<file path="src/rtl/branch_resolve_unit_pkg.sv">
// Shared definitions for the branch resolve unit: condition codes,
// operand width and predictor helpers.
package branch_resolve_unit_pkg;

  localparam int DATA_WIDTH         = 32;
  localparam int BRANCH_COND_LENGTH = 3;

  typedef logic [BRANCH_COND_LENGTH-1:0] branch_cond_t;

  // RV32I funct3 encodings; codes 3'b010 and 3'b011 are not branches.
  localparam branch_cond_t BRANCH_COND_EQ  = 3'b000;
  localparam branch_cond_t BRANCH_COND_NE  = 3'b001;
  localparam branch_cond_t BRANCH_COND_LT  = 3'b100;
  localparam branch_cond_t BRANCH_COND_GE  = 3'b101;
  localparam branch_cond_t BRANCH_COND_LTU = 3'b110;
  localparam branch_cond_t BRANCH_COND_GEU = 3'b111;

  // Weakly not-taken: the state every predictor counter starts in.
  localparam logic [1:0] BHT_INIT = 2'b01;

  function automatic logic is_branch(input branch_cond_t op);
    return op inside {BRANCH_COND_EQ, BRANCH_COND_NE, BRANCH_COND_LT,
                      BRANCH_COND_GE, BRANCH_COND_LTU, BRANCH_COND_GEU};
  endfunction

  // Two-bit saturating counter step.
  function automatic logic [1:0] sat_update(input logic [1:0] cnt, input logic taken);
    if (taken) return (cnt == 2'b11) ? cnt : cnt + 2'b01;
    else       return (cnt == 2'b00) ? cnt : cnt - 2'b01;
  endfunction

endpackage

</file>
<file path="src/rtl/branch_resolve_unit_if.sv">
// Request/result handshake bundle between the pipeline (master) and
// the branch resolve unit (slave).
interface branch_resolve_unit_if #(
  parameter int DATA_WIDTH = branch_resolve_unit_pkg::DATA_WIDTH,
  parameter int ADDR_WIDTH = 32
);
  import branch_resolve_unit_pkg::branch_cond_t;

  logic                  in_valid;
  logic                  in_ready;
  branch_cond_t          branch_op;
  logic [DATA_WIDTH-1:0] rs1;
  logic [DATA_WIDTH-1:0] rs2;
  logic [ADDR_WIDTH-1:0] pc;
  logic [ADDR_WIDTH-1:0] imm;
  logic                  pred_taken;

  logic                  out_valid;
  logic                  out_ready;
  logic                  out_taken;
  logic                  out_mispredict;
  logic [ADDR_WIDTH-1:0] out_redirect_pc;

  modport master (
    output in_valid, branch_op, rs1, rs2, pc, imm, pred_taken, out_ready,
    input  in_ready, out_valid, out_taken, out_mispredict, out_redirect_pc
  );

  modport slave (
    input  in_valid, branch_op, rs1, rs2, pc, imm, pred_taken, out_ready,
    output in_ready, out_valid, out_taken, out_mispredict, out_redirect_pc
  );
endinterface

</file>
<file path="src/rtl/branch_resolve_unit_cmp.sv">
// Purely combinational RV32I branch condition evaluator.
module branch_cmp
  import branch_resolve_unit_pkg::*;
#(
  parameter int DATA_WIDTH = branch_resolve_unit_pkg::DATA_WIDTH
) (
  input  branch_cond_t          op,
  input  logic [DATA_WIDTH-1:0] rs1,
  input  logic [DATA_WIDTH-1:0] rs2,
  output logic                  taken
);

  // Evaluate the condition; unknown codes resolve as not taken.
  always_comb begin
    // NOTE: every output of a combinational block gets a default first so no latch is inferred.
    taken = 1'b0;
    case (op)
      BRANCH_COND_EQ:  taken = (rs1 == rs2);
      BRANCH_COND_NE:  taken = (rs1 != rs2);
      BRANCH_COND_LT:  taken = ($signed(rs1) <  $signed(rs2));
      BRANCH_COND_GE:  taken = ($signed(rs1) >= $signed(rs2));
      BRANCH_COND_LTU: taken = (rs1 <  rs2);
      BRANCH_COND_GEU: taken = (rs1 >= rs2);
      default:         taken = 1'b0;
    endcase
  end

endmodule

</file>
<file path="src/rtl/branch_resolve_unit.sv">
// Resolves one branch per cycle: evaluates the condition, computes the
// redirect target, flags mispredictions, trains a 2-bit BHT and keeps
// performance counters. Result is registered with a valid/ready handshake.
module branch_resolve_unit
  import branch_resolve_unit_pkg::*;
#(
  parameter int DATA_WIDTH = branch_resolve_unit_pkg::DATA_WIDTH,
  parameter int ADDR_WIDTH = 32,
  parameter int BHT_DEPTH  = 64,
  parameter int CNT_WIDTH  = 32
) (
  input  logic                  clk,
  input  logic                  rst_n,
  branch_resolve_unit_if.slave  bus,
  input  logic                  flush,
  input  logic [ADDR_WIDTH-1:0] lookup_pc,
  output logic                  lookup_taken,
  output logic [CNT_WIDTH-1:0]  branch_cnt,
  output logic [CNT_WIDTH-1:0]  mispredict_cnt
);

  localparam int IDX_W = $clog2(BHT_DEPTH);

  logic                  in_ready;
  logic                  fire;
  logic                  cmp_taken;
  logic                  cmp_mispredict;
  logic [IDX_W-1:0]      upd_idx;
  logic [IDX_W-1:0]      lookup_idx;

  logic                  out_valid_q,       out_valid_d;
  logic                  out_taken_q,       out_taken_d;
  logic                  out_mispredict_q,  out_mispredict_d;
  logic [ADDR_WIDTH-1:0] out_redirect_pc_q, out_redirect_pc_d;
  logic [CNT_WIDTH-1:0]  branch_cnt_q,      branch_cnt_d;
  logic [CNT_WIDTH-1:0]  mispredict_cnt_q,  mispredict_cnt_d;
  logic [1:0]            bht_q [BHT_DEPTH];
  logic [1:0]            bht_d [BHT_DEPTH];

  branch_cmp #(.DATA_WIDTH(DATA_WIDTH)) u_cmp (
    .op    (bus.branch_op),
    .rs1   (bus.rs1),
    .rs2   (bus.rs2),
    .taken (cmp_taken)
  );

  // Handshake, predictor indices and the read-before-write lookup port.
  always_comb begin
    in_ready       = (!out_valid_q || bus.out_ready) && !flush;
    fire           = bus.in_valid && in_ready;
    cmp_mispredict = cmp_taken ^ bus.pred_taken;
    upd_idx        = bus.pc[IDX_W+1:2];
    lookup_idx     = lookup_pc[IDX_W+1:2];
    lookup_taken   = bht_q[lookup_idx][1];
  end

  // Result register next-state: load on fire, drop on consume or flush.
  always_comb begin
    out_valid_d       = out_valid_q;
    out_taken_d       = out_taken_q;
    out_mispredict_d  = out_mispredict_q;
    out_redirect_pc_d = out_redirect_pc_q;
    if (flush) begin
      out_valid_d = 1'b0;
    end else if (fire) begin
      out_valid_d       = 1'b1;
      out_taken_d       = cmp_taken;
      out_mispredict_d  = cmp_mispredict;
      out_redirect_pc_d = cmp_taken ? bus.pc + bus.imm : bus.pc + ADDR_WIDTH'(4);
    end else if (bus.out_ready) begin
      out_valid_d = 1'b0;
    end
  end

  // Predictor training and counters advance only for real branches that fire.
  always_comb begin
    bht_d            = bht_q;
    branch_cnt_d     = branch_cnt_q;
    mispredict_cnt_d = mispredict_cnt_q;
    if (fire && is_branch(bus.branch_op)) begin
      bht_d[upd_idx] = sat_update(bht_q[upd_idx], cmp_taken);
      branch_cnt_d   = branch_cnt_q + CNT_WIDTH'(1);
      if (cmp_mispredict) mispredict_cnt_d = mispredict_cnt_q + CNT_WIDTH'(1);
    end
  end

  // State registers; reset drops any held result and re-initialises the BHT.
  always_ff @(posedge clk or negedge rst_n) begin
    if (!rst_n) begin
      // NOTE: sequential state uses non-blocking assignments so all flops update from pre-edge values.
      out_valid_q       <= 1'b0;
      out_taken_q       <= 1'b0;
      out_mispredict_q  <= 1'b0;
      out_redirect_pc_q <= '0;
      branch_cnt_q      <= '0;
      mispredict_cnt_q  <= '0;
      // NOTE: the BHT is a flop array, not a RAM, so every entry can take a known reset value.
      for (int i = 0; i < BHT_DEPTH; i++) bht_q[i] <= BHT_INIT;
    end else begin
      out_valid_q       <= out_valid_d;
      out_taken_q       <= out_taken_d;
      out_mispredict_q  <= out_mispredict_d;
      out_redirect_pc_q <= out_redirect_pc_d;
      branch_cnt_q      <= branch_cnt_d;
      mispredict_cnt_q  <= mispredict_cnt_d;
      bht_q             <= bht_d;
    end
  end

  assign bus.in_ready        = in_ready;
  assign bus.out_valid       = out_valid_q;
  assign bus.out_taken       = out_taken_q;
  assign bus.out_mispredict  = out_mispredict_q;
  assign bus.out_redirect_pc = out_redirect_pc_q;
  assign branch_cnt          = branch_cnt_q;
  assign mispredict_cnt      = mispredict_cnt_q;

endmodule

</file>
<file path="src/flat_wrapper.sv">
// flat-port wrapper written by rule: the top's interface ports become plain ports
module branch_resolve_unit_flat import branch_resolve_unit_pkg::*;
#(
  parameter int DATA_WIDTH = branch_resolve_unit_pkg::DATA_WIDTH,
  parameter int ADDR_WIDTH = 32,
  parameter int BHT_DEPTH  = 64,
  parameter int CNT_WIDTH  = 32
)
  (clk, rst_n, flush, lookup_pc, lookup_taken, branch_cnt, mispredict_cnt, bus_in_valid, bus_branch_op, bus_rs1, bus_rs2, bus_pc, bus_imm, bus_pred_taken, bus_out_ready, bus_in_ready, bus_out_valid, bus_out_taken, bus_out_mispredict, bus_out_redirect_pc);
  branch_resolve_unit_if #(.DATA_WIDTH(DATA_WIDTH), .ADDR_WIDTH(ADDR_WIDTH)) bus_i ();
  input  logic clk;
  input  logic rst_n;
  input  logic flush;
  input  logic [ADDR_WIDTH-1:0] lookup_pc;
  output logic lookup_taken;
  output logic [CNT_WIDTH-1:0] branch_cnt;
  output logic [CNT_WIDTH-1:0] mispredict_cnt;
  input wire logic [$bits(bus_i.in_valid)-1:0] bus_in_valid;
  input wire logic [$bits(bus_i.branch_op)-1:0] bus_branch_op;
  input wire logic [$bits(bus_i.rs1)-1:0] bus_rs1;
  input wire logic [$bits(bus_i.rs2)-1:0] bus_rs2;
  input wire logic [$bits(bus_i.pc)-1:0] bus_pc;
  input wire logic [$bits(bus_i.imm)-1:0] bus_imm;
  input wire logic [$bits(bus_i.pred_taken)-1:0] bus_pred_taken;
  input wire logic [$bits(bus_i.out_ready)-1:0] bus_out_ready;
  output wire logic [$bits(bus_i.in_ready)-1:0] bus_in_ready;
  output wire logic [$bits(bus_i.out_valid)-1:0] bus_out_valid;
  output wire logic [$bits(bus_i.out_taken)-1:0] bus_out_taken;
  output wire logic [$bits(bus_i.out_mispredict)-1:0] bus_out_mispredict;
  output wire logic [$bits(bus_i.out_redirect_pc)-1:0] bus_out_redirect_pc;
  assign bus_i.in_valid = bus_in_valid;
  assign bus_i.branch_op = bus_branch_op;
  assign bus_i.rs1 = bus_rs1;
  assign bus_i.rs2 = bus_rs2;
  assign bus_i.pc = bus_pc;
  assign bus_i.imm = bus_imm;
  assign bus_i.pred_taken = bus_pred_taken;
  assign bus_i.out_ready = bus_out_ready;
  assign bus_in_ready = bus_i.in_ready;
  assign bus_out_valid = bus_i.out_valid;
  assign bus_out_taken = bus_i.out_taken;
  assign bus_out_mispredict = bus_i.out_mispredict;
  assign bus_out_redirect_pc = bus_i.out_redirect_pc;
  branch_resolve_unit #(.DATA_WIDTH(DATA_WIDTH), .ADDR_WIDTH(ADDR_WIDTH), .BHT_DEPTH(BHT_DEPTH), .CNT_WIDTH(CNT_WIDTH)) u_core (.clk(clk), .rst_n(rst_n), .bus(bus_i), .flush(flush), .lookup_pc(lookup_pc), .lookup_taken(lookup_taken), .branch_cnt(branch_cnt), .mispredict_cnt(mispredict_cnt));
endmodule
</file>
<file path="config.mk">
export PLATFORM = asap7
export DESIGN_NAME = branch_resolve_unit_flat
export DESIGN_NICKNAME = d
export VERILOG_FILES = /design/src/rtl/branch_resolve_unit_pkg.sv /design/src/rtl/branch_resolve_unit_if.sv /design/src/rtl/branch_resolve_unit_cmp.sv /design/src/rtl/branch_resolve_unit.sv /design/src/flat_wrapper.sv
export SDC_FILE = /design/constraint.sdc
export NUM_CORES = 1
export LEC_CHECK = 0
export BUFFER_PORTS_ARGS = -buffer_cell BUFx2_ASAP7_75t_R
export CAP_MARGIN = 20
export CELL_PAD_IN_SITES_DETAIL_PLACEMENT = 0
export CELL_PAD_IN_SITES_GLOBAL_PLACEMENT = 1
export CORE_MARGIN = 2
export CORE_UTILIZATION = 42
export CORNER = TC
export DETAILED_ROUTE_END_ITERATION = 8
export MAX_ROUTING_LAYER = M5
export PLACE_DENSITY = 0.87
export SETUP_SLACK_MARGIN = 5.0
export SLEW_MARGIN = 20
export SYNTH_ARGS = -nofsm -noshare
export SYNTH_HDL_FRONTEND = slang
export SYNTH_SLANG_ARGS = --single-unit
</file>
<file path="constraint.sdc">
# times in ps, capacitances in fF
create_clock -name clk -period 590 [get_ports clk]
set_input_delay 118 -clock clk [delete_from_list [all_inputs] [get_ports clk]]
set_output_delay 118 -clock clk [all_outputs]
set_load 1 [all_outputs]
</file>
==> results of run 1 <==
==> flip-flops by register name, indices dropped and copies added, names as in the netlist <==
signal                      count
u_core.bht_q                  128
u_core.branch_cnt              32
u_core.bus.out_redirect_pc     32
u_core.mispredict_cnt          32
u_core.bus.out_mispredict       1
u_core.bus.out_taken            1
u_core.bus.out_valid            1
==> metrics by stage <==
step | setup TNS (ps) | cells | power (mW) | hold WS (ps) | worst slack [ps]
global placement | -306 | 2424 | 0.930 | 57.9 | -17.0
global route | 0 | 2449 | 1.32 | 27.4 | 29.5
floorplan | -131 | 2033 | 0.808 | 55.7 | -41.8
detailed placement | -339 | 2424 | 0.934 | 58.2 | -19.8
finish | 0 | 2449 | 1.28 | 30.0 | 44.1
CTS | 0 | 2448 | 1.29 | 46.6 | 42.3
==> cells by family after synthesis <==
| logic type | count (synthesis) | synth area share (%) |
|---|---|---|
| compound gates | 524 | 24.8 |
| flops | 227 | 35.3 |
| xor+xnor | 160 | 10.5 |
| buf+inv | 301 | 6.57 |
| other cells | 1 | 0.0180 |
| fa+ha+maj | 39 | 2.13 |
| simple gates | 555 | 20.6 |
==> power by group <==
part / internal [mW] / switching (mW) / total [mW]
clock: 0.191 / 0.167 / 0.358
combinational: 0.224 / 0.219 / 0.443
sequential: 0.443 / 0.0404 / 0.483
total: 0.858 / 0.426 / 1.28
==> how the worst max path moves through the flow <==
stage                                         start                               endpoint  slack, ps  cells past startpoint
6_report       u_core.mispredict_cnt[4]$_DFFE_PN0P_  u_core.mispredict_cnt[31]$_DFFE_PN0P_         44                     11
3_3_place_gp                            bus_rs2[29]   u_core.mispredict_cnt[6]$_DFFE_PN0P_        -17                     14
2_1_floorplan                         bus_out_ready      u_core.branch_cnt[31]$_DFFE_PN0P_        -42                     12
3_5_place_dp                            bus_rs1[28]   u_core.mispredict_cnt[6]$_DFFE_PN0P_        -20                     14
5_1_grt            u_core.bus.out_valid$_DFFE_PN0P_      u_core.branch_cnt[30]$_DFFE_PN0P_         29                     12
4_1_cts            u_core.bus.out_valid$_DFFE_PN0P_      u_core.branch_cnt[30]$_DFFE_PN0P_         42                     12
==> cells in the final DEF, fill, tap and decap left out, types with 21 or more instances in the layout <==
master / netlist / routed
AND2x2: 118 / 118
AND3x1: 42 / 41
AO21x1: 107 / 107
AOI21x1: 95 / 95
BUFx2: 97 / 244
BUFx3: 0 / 53
DFFASRHQNx1: 227 / 227
INVx1: 204 / 204
MAJx2: 38 / 38
NAND2x1: 102 / 102
NOR2x1: 78 / 77
OA211x2: 89 / 89
OA21x2: 129 / 129
OA222x2: 21 / 21
OR2x2: 48 / 48
OR3x1: 95 / 95
OR4x1: 30 / 30
TIEHIx1: 1 / 227
XNOR2x2: 109 / 109
XOR2x2: 50 / 50
==> layer usage <==
| metal | GRT usage (%) | vias up | share of wire, % |
|---|---|---|---|
| M1 | - | 6910 | - |
| M2 | 20.7 | 10600 | 35 |
| M3 | 18.8 | 1273 | 48 |
| M4 | 1.62 | 269 | 9.6 |
| M5 | 3.47 | 0 | 6.7 |
| M6 | - | 0 | 0 |
| M7 | - | - | 0 |
==> worst max-delay path, cell delays in order, from the launching register on <==
cell and delay (ps):
DFFASRHQNx1 74, OR3x1 36, OR5x1 52, OR3x1 37
OR5x1 54, OR4x1 43, OR5x1 57, OR4x1 40
OR3x1 29, OA21x2 28, OR4x1 46, XNOR2x2 31
==> layout make-up <==
cell class / count / share of cell area [%]
Tie cell: 227 / 3.51
Inverter: 204 / 3.15
Timing Repair Buffer: 313 / 9.03
Clock inverter: 3 / 0.103
Clock buffer: 21 / 1.89
Tap cell: 176 / 1.81
Sequential cell: 227 / 30.4
Multi-Input combinational cell: 1278 / 50.1
==> metrics.cfg, run 1 <==
[grt]
grt_pass1_wl_um=9510
grt-ovfl-total=0
grt_pass1_vias=17400
grt_use_total_pct=11.9
grt_max_degree=90

[worst_setup_path]
r2r-start=u_core.mispredict_cnt[4]$_DFFE_PN0P_
required_ps=660
reg2regPathDepth=11
worst-r2r-setup-slack_ps=44
critPathKind=reg -> reg
cp.arrival_ps=616
cp-start-kind=flip-flop
r2r-end=u_core.mispredict_cnt[31]$_DFFE_PN0P_
cp_max_fo=8
endpoint_kind=flip-flop

[synthesis]
avgSynthCellArea_um2=0.135
yosys_register_bits=227
syn-cell-area_um2=244
synthArstFlopShare_pct=100
ys.flop_type=DFFASRHQNx1
synth_top_area_cell=DFFASRHQNx1
yosysMostFrequentCell=DFFASRHQNx1
synth_top_cell_area_share_pct=35.3
synth.top_cells.by_area=DFFASRHQNx1, XNOR2x2, OA21x2
yosys-top-cells-count=DFFASRHQNx1, INVx1, OA21x2
seq_area_frac_synth_pct=35.3
synth_cell_types=42
yosys_warnings=1
synthCells=1807

[outcome]
outcome=finished clean

[final_layout]
fin_nets=2436
final_area_um2=283
drive_gt1_share_pct=42.7
antenna_cells=0
fillers=2818
area_delta_synth_final_pct=16.2
multi_input_area_um2=142
fin_util_pct=49.7
seq_area_um2=86.1

[route]
wl_m4_um=603
vias=19000
m3_length_um=3020
m2_length_um=2220
finalWirelength_um=6270
ant_nets=0
wl_per_cell_um=2.56
drt_iter0_drc=572
via_per_inst=7.78
firstDrtPassIters=4
drc=0

[sta]
fin_crit_sh_pct=92.5
hold_violations=0
slew_violations=0
post-route-min-period_ps=546
setup_viol=0
fmax_ghz=1.83
tightest_slew_ps=208
rsz0062_at_grt=no
skew_ps=11.1
max-slew-margin-rel_pct=35.1

[power_and_ir_drop]
p_per_area_nw_per_um2=4540
p_leak_nw=219
irDropWorstVdd_mv=2.22

[floorplanning]
core_area_um2=570
die_w_um=28.1
io_pins=270
start_util_pct=42.8
rows=88
die_y_um=28.1
die_area_um2=789

[clock_network]
cts_tree=built
clkTransAtPathRegs_ps=18
ctsHtreeMaxLevel=1
cts_hold_buf=0
clk_latency_ps=87
cts_setup_buffers=0
tritoncts.num_buffers=15
clock-sinks=227
cts_max_path_buffers=3
root_buffer=BUFx8
post_cts_resized=0

[job]
drv_cap=0

[min_path]
hold_path_class=in -> async

[placement]
place_congestion=0.649
hpwl_um=4660
dpl-instance-area_um2=277
port_buffers=243

Note: power is estimated with default switching activity, not from simulation.
==> run 2: changes to the inputs <==
- CORE_UTILIZATION: 42 -> 47
- PLACE_DENSITY: 0.87 -> 0.91
- RECOVER_POWER: not set -> 25
- clock period: 590 -> 578 ps (I/O delays scaled with it)
==> run 2 against run 1 <==
Net effect:
- the flow now finishes with violations (slew limit)
- global-route usage up 1.0 points
- first-iteration DRC count down 3.5%
- critical path depth unchanged
- sequential power up 2%
- worst setup slack worse by 15 ps
- clock skew down 1.5 ps
- clock-buffer cell count up 1
- design area up 0.54%
- worst hold slack better by 28 ps
- sequential cell count unchanged
- maximum frequency down 0.59%
==> metrics.cfg, run 2 (synthesized netlist as in run 1, its figures left out) <==
[grt]
grt_pass1_wl_um=9250
grt_busiest_layer=M2
grt_use_total_pct=12.9
grt_pass1_vias=17400
grt_use_m4_pct=2.40
grt_max_degree=66
grt_use_m2_pct=22.6
grt_use_m3_pct=19.9
grt-ovfl-total=0

[power_and_ir_drop]
p_switching_mw=0.446
power_frac_seq_pct=36.9
power.share.clock_pct=28.9
internal_power_mw=0.891
p_per_area_nw_per_um2=4700
p_sw_share_pct=33.3
p_leak_nw=221
irDropWorstVdd_mv=2.16
combPwrFrac_pct=34.1

[sta]
skew_ps=9.64
tightest_slew_ps=344
fmax_ghz=1.82
worst_hold_slack_ps=57.9
hold_violations=0
layout_setup_ws_ps=28.9
slew_violations=188
post-route-min-period_ps=549
rsz0062_at_grt=no
setup_viol=0
fin_crit_sh_pct=95.0
max-slew-margin-rel_pct=-7.52

[final_layout]
mostFrequentLayoutCells=BUFx2, DFFASRHQNx1, TIEHIx1, INVx1, OA21x2
antenna_cells=0
fillers=2632
layout_commonest_cell=BUFx2
largest_reg_flops=128
regMostFlops=u_core.bht_q
area_delta_synth_final_pct=16.8
drive_gt1_share_pct=43.3
fin_nets=2456

[placement]
place_ws_ps=-38.2
port_buffers=243
place_congestion=0.660
hpwl_um=4690

[floorplanning]
start_util_pct=47.9
io_pins=270
die_y_um=26.8
rows=83
die_area_um2=716
die_w_um=26.8
core_area_um2=508

[route]
via_per_inst=7.80
m3_length_um=2890
ant_nets=0
drc=0
m2_length_um=2120
vias=19200
wl_per_cell_um=2.49
wl_m4_um=732
firstDrtPassIters=4
drt_iter0_drc=552
finalWirelength_um=6140

[clock_network]
cts_setup_buffers=0
tritoncts.num_buffers=15
clkTransAtPathRegs_ps=16
clk_latency_ps=89
clock-sinks=227
root_buffer=BUFx8
ctsHtreeMaxLevel=1
post_cts_resized=0
cts_tree=built
cts_max_path_buffers=3
cts_hold_buf=0

[worst_setup_path]
cp-start-kind=flip-flop
crit_slowest_cell=DFFASRHQNx1
cp.arrival_ps=619
cp_max_fo=8
required_ps=648
cp_cell_sequence=OR3x1, OR5x1, OR3x1, OR5x1, OR4x1, OR5x1, OR4x1, OR3x1, OA21x2, OR4x1, XNOR2x2
endpoint_kind=flip-flop
critPathKind=reg -> reg
cp_slowest_stage_delay_ps=73

[outcome]
outcome=finished, violations left
violations=slew limit

[min_path]
hold_path_class=reg -> reg

[job]
drv_cap=0

==> run 2: cell count changes in the layout (fill, tap and decap cells not counted) <==
cell,previous run,this run
AND2x2,118,117
AND2x4,0,1
BUFx10,5,4
BUFx2,244,247
BUFx24,2,0
BUFx3,53,71
BUFx6f,15,16
BUFx8,3,5
CKINVDCx10,0,1
INVx3,2,0
INVx4,0,1
INVx6,0,1
NOR3x1,3,2
NOR3x2,0,1
==> run 2: per-stage QoR <==
stage                     TNS [ps]  utilization [%]  power [mW]  cell area, um^2  instances
after floorplan               -179                -       0.825              254       2033
after global placement       -2633             54.8       0.953              278       2435
after detailed placement     -3023             54.8       0.958              278       2435
after CTS                        0             56.0        1.34              285       2461
after global routing             0             56.0        1.38              284       2461
final                            0             56.0        1.34              284       2461
==> run 2: power by group through the flow <==
stage	clock, mW	sequential [mW]	combinational [mW]
3_3_place_gp	0	0.501	0.452
2_1_floorplan	0	0.496	0.329
3_5_place_dp	0	0.502	0.456
6_report	0.387	0.494	0.456
5_1_grt	0.401	0.497	0.478
4_1_cts	0.389	0.493	0.457
==> run 2: final timing paths <==
check	startpoint	end	slack [ps]	depth (start not counted)
max reg2reg	u_core.mispredict_cnt[4]$_DFFE_PN0P_	u_core.mispredict_cnt[31]$_DFFE_PN0P_	29	11
min	u_core.bus.out_redirect_pc[23]$_DFFE_PN0P_	u_core.bus.out_redirect_pc[23]$_DFFE_PN0P_	58	1
min reg2reg	u_core.bus.out_redirect_pc[23]$_DFFE_PN0P_	u_core.bus.out_redirect_pc[23]$_DFFE_PN0P_	58	1
min in group asynchronous	rst_n	u_core.bht_q[63]$_DFFE_PN0P_	97	1
max in group asynchronous	rst_n	u_core.branch_cnt[20]$_DFFE_PN0P_	120	3
max	u_core.mispredict_cnt[4]$_DFFE_PN0P_	u_core.mispredict_cnt[31]$_DFFE_PN0P_	29	11
==> run 2: final cells by class <==
cell class	count	area (um^2)	area share [%]
sequential	227	86.1	30.3
multi-input combinational	1278	142	49.9
clock buffer	22	5.61	1.97
tie	227	9.93	3.49
tap	166	4.84	1.70
inverter	204	8.92	3.14
timing repair buffer	333	26.5	9.31
clock inverter	4	0.700	0.246
==> run 2: critical path: cells and delay by family (launching register included) <==
family | cells | cell delay, ps
XOR/XNOR | 1 | 31
AO/OA/AOI/OAI | 1 | 29
flip-flops | 1 | 73
AND/OR/NAND/NOR | 9 | 396
==> run 2: routing by layer <==
layer	share of wire (%)	vias to the layer above
M1	-	6951
M2	34	10600
M3	47	1365
M4	12	256
M5	6.5	0
M6	0	0
M7	0	-
==> run 3: changes to the inputs <==
- CELL_PAD_IN_SITES_DETAIL_PLACEMENT: 0 -> 1
==> run 3 against run 2 <==
Net effect:
- the flow still finishes with violations (slew limit)
- maximum frequency is 1.3% lower
- sequential power about the same
- critical path depth unchanged
- worst hold slack worse by 0.27 ps
- non-clock buffer count stayed put
- final cell count barely moved
- clock skew is 2.2 ps lower
- design area is 0.19% lower
- die area unchanged
- combinational power is 2% higher
==> metrics.cfg, run 3 (synthesized netlist as in run 1, its figures left out) <==
[worst_setup_path]
required_ps=645
cp-start-kind=flip-flop
cp.arrival_ps=623
path_buf_inv=0
crit_slowest_cell=DFFASRHQNx1
critPathKind=reg -> reg
cp_slowest_stage_delay_ps=74
cp_top_family=simple AND/OR/NAND/NOR gates
cp_max_fo=8
endpoint_kind=flip-flop
worst-r2r-setup-slack_ps=21
cp_cell_sequence=OR3x1, OR5x1, OR3x1, OR5x1, OR4x1, OR5x1, OR4x1, OR3x1, OA21x2, OR4x1, XNOR2x2

[placement]
port_buffers=243
hpwl_um=5200
post-place-cells=2435
place_congestion=0.660

[min_path]
hold_path_class=reg -> reg

[clock_network]
tritoncts.num_buffers=15
clkTransAtPathRegs_ps=17
cts_max_path_buffers=3
cts_tree=built
cts_setup_buffers=0
cts_hold_buf=0
clk_latency_ps=84
clock-sinks=227
root_buffer=BUFx8
ctsHtreeMaxLevel=1
post_cts_resized=0

[floorplanning]
die_y_um=26.8
rows=83
io_pins=270
die_w_um=26.8
start_util_pct=47.9
core_area_um2=508
die_area_um2=716

[grt]
grt_use_total_pct=14.4
grt_pass1_wl_um=10200
grt_max_degree=66
grt-ovfl-total=0
grt_pass1_vias=18400

[final_layout]
mostFrequentLayoutCells=BUFx2, DFFASRHQNx1, TIEHIx1, INVx1, OA21x2
regMostFlops=u_core.bht_q
drive_gt1_share_pct=43.3
layout_commonest_cell=BUFx2
fin_cells=2460
largest_reg_flops=128
area_delta_synth_final_pct=16.6
antenna_cells=0
fin_nets=2456

[power_and_ir_drop]
irDropWorstVdd_mv=2.08
p_per_area_nw_per_um2=4660
p_leak_nw=220

[route]
firstDrtPassIters=6
drc=0
finalWirelength_um=6810
ant_nets=0
wl_per_cell_um=2.77
via_per_inst=7.93
drt_iter0_drc=493
vias=19500

[sta]
tns_ps=0
tightest_slew_ps=350
fin_crit_sh_pct=96.3
fmax_ghz=1.80
slew_violations=152
post-route-min-period_ps=557
rsz0062_at_grt=no
max-slew-margin-rel_pct=-9.27
hold_violations=0
skew_ps=7.46
setup_viol=0

[outcome]
violations=slew limit
outcome=finished, violations left

[job]
drv_cap=0

-- run 3: power breakdown --
part	leakage (nW)	total (mW)	internal, mW	switching (mW)
Sequential	41.5	0.496	0.453	0.0431
Clock	8.41	0.364	0.189	0.175
Combinational	170	0.463	0.231	0.233
-- run 3: through the flow --
| stage | power [mW] | instance area [um^2] | worst slack [ps] | hold WS [ps] | util [%] |
|---|---|---|---|---|---|
| global route | 1.36 | 284 | 10.3 | 59.6 | 55.9 |
| detailed placement | 0.964 | 278 | -37.9 | 58.1 | 54.8 |
| floorplan | 0.825 | 254 | -51.4 | 55.7 | - |
| CTS | 1.32 | 284 | 23.2 | 44.0 | 55.9 |
| finish | 1.32 | 284 | 21.4 | 57.6 | 55.9 |
| global placement | 0.953 | 278 | -34.3 | 57.7 | 54.8 |
-- run 3: layout make-up --
type                            count  area [um^2]
Multi-Input combinational cell   1278          142
Clock buffer                       21         5.15
Clock inverter                      4        0.612
Timing Repair Buffer              333         26.5
Sequential cell                   227         86.1
Fill cell                        3610          224
Tap cell                          166         4.84
Inverter                          204         8.92
Tie cell                          227         9.93
-- run 3: metal layers --
| metal | wire [um] | GRT usage [%] |
|---|---|---|
| M2 | 2190 | 23.6 |
| M3 | 3420 | 23.7 |
| M4 | 803 | 2.64 |
| M5 | 391 | 3.50 |
| M6 | 0 | - |
| M7 | 0 | - |
-- run 3: worst paths after layout --
check                                                        endpoint                                  startpoint  cells after the start
min reg2reg                u_core.bus.out_redirect_pc[11]$_DFFE_PN0P_  u_core.bus.out_redirect_pc[11]$_DFFE_PN0P_                      1
max reg2reg                     u_core.mispredict_cnt[31]$_DFFE_PN0P_        u_core.mispredict_cnt[4]$_DFFE_PN0P_                     11
max in group asynchronous           u_core.branch_cnt[30]$_DFFE_PN0P_                                       rst_n                      3
min in group asynchronous                u_core.bht_q[63]$_DFFE_PN0P_                                       rst_n                      1
max                             u_core.mispredict_cnt[31]$_DFFE_PN0P_        u_core.mispredict_cnt[4]$_DFFE_PN0P_                     11
min                        u_core.bus.out_redirect_pc[11]$_DFFE_PN0P_  u_core.bus.out_redirect_pc[11]$_DFFE_PN0P_                      1
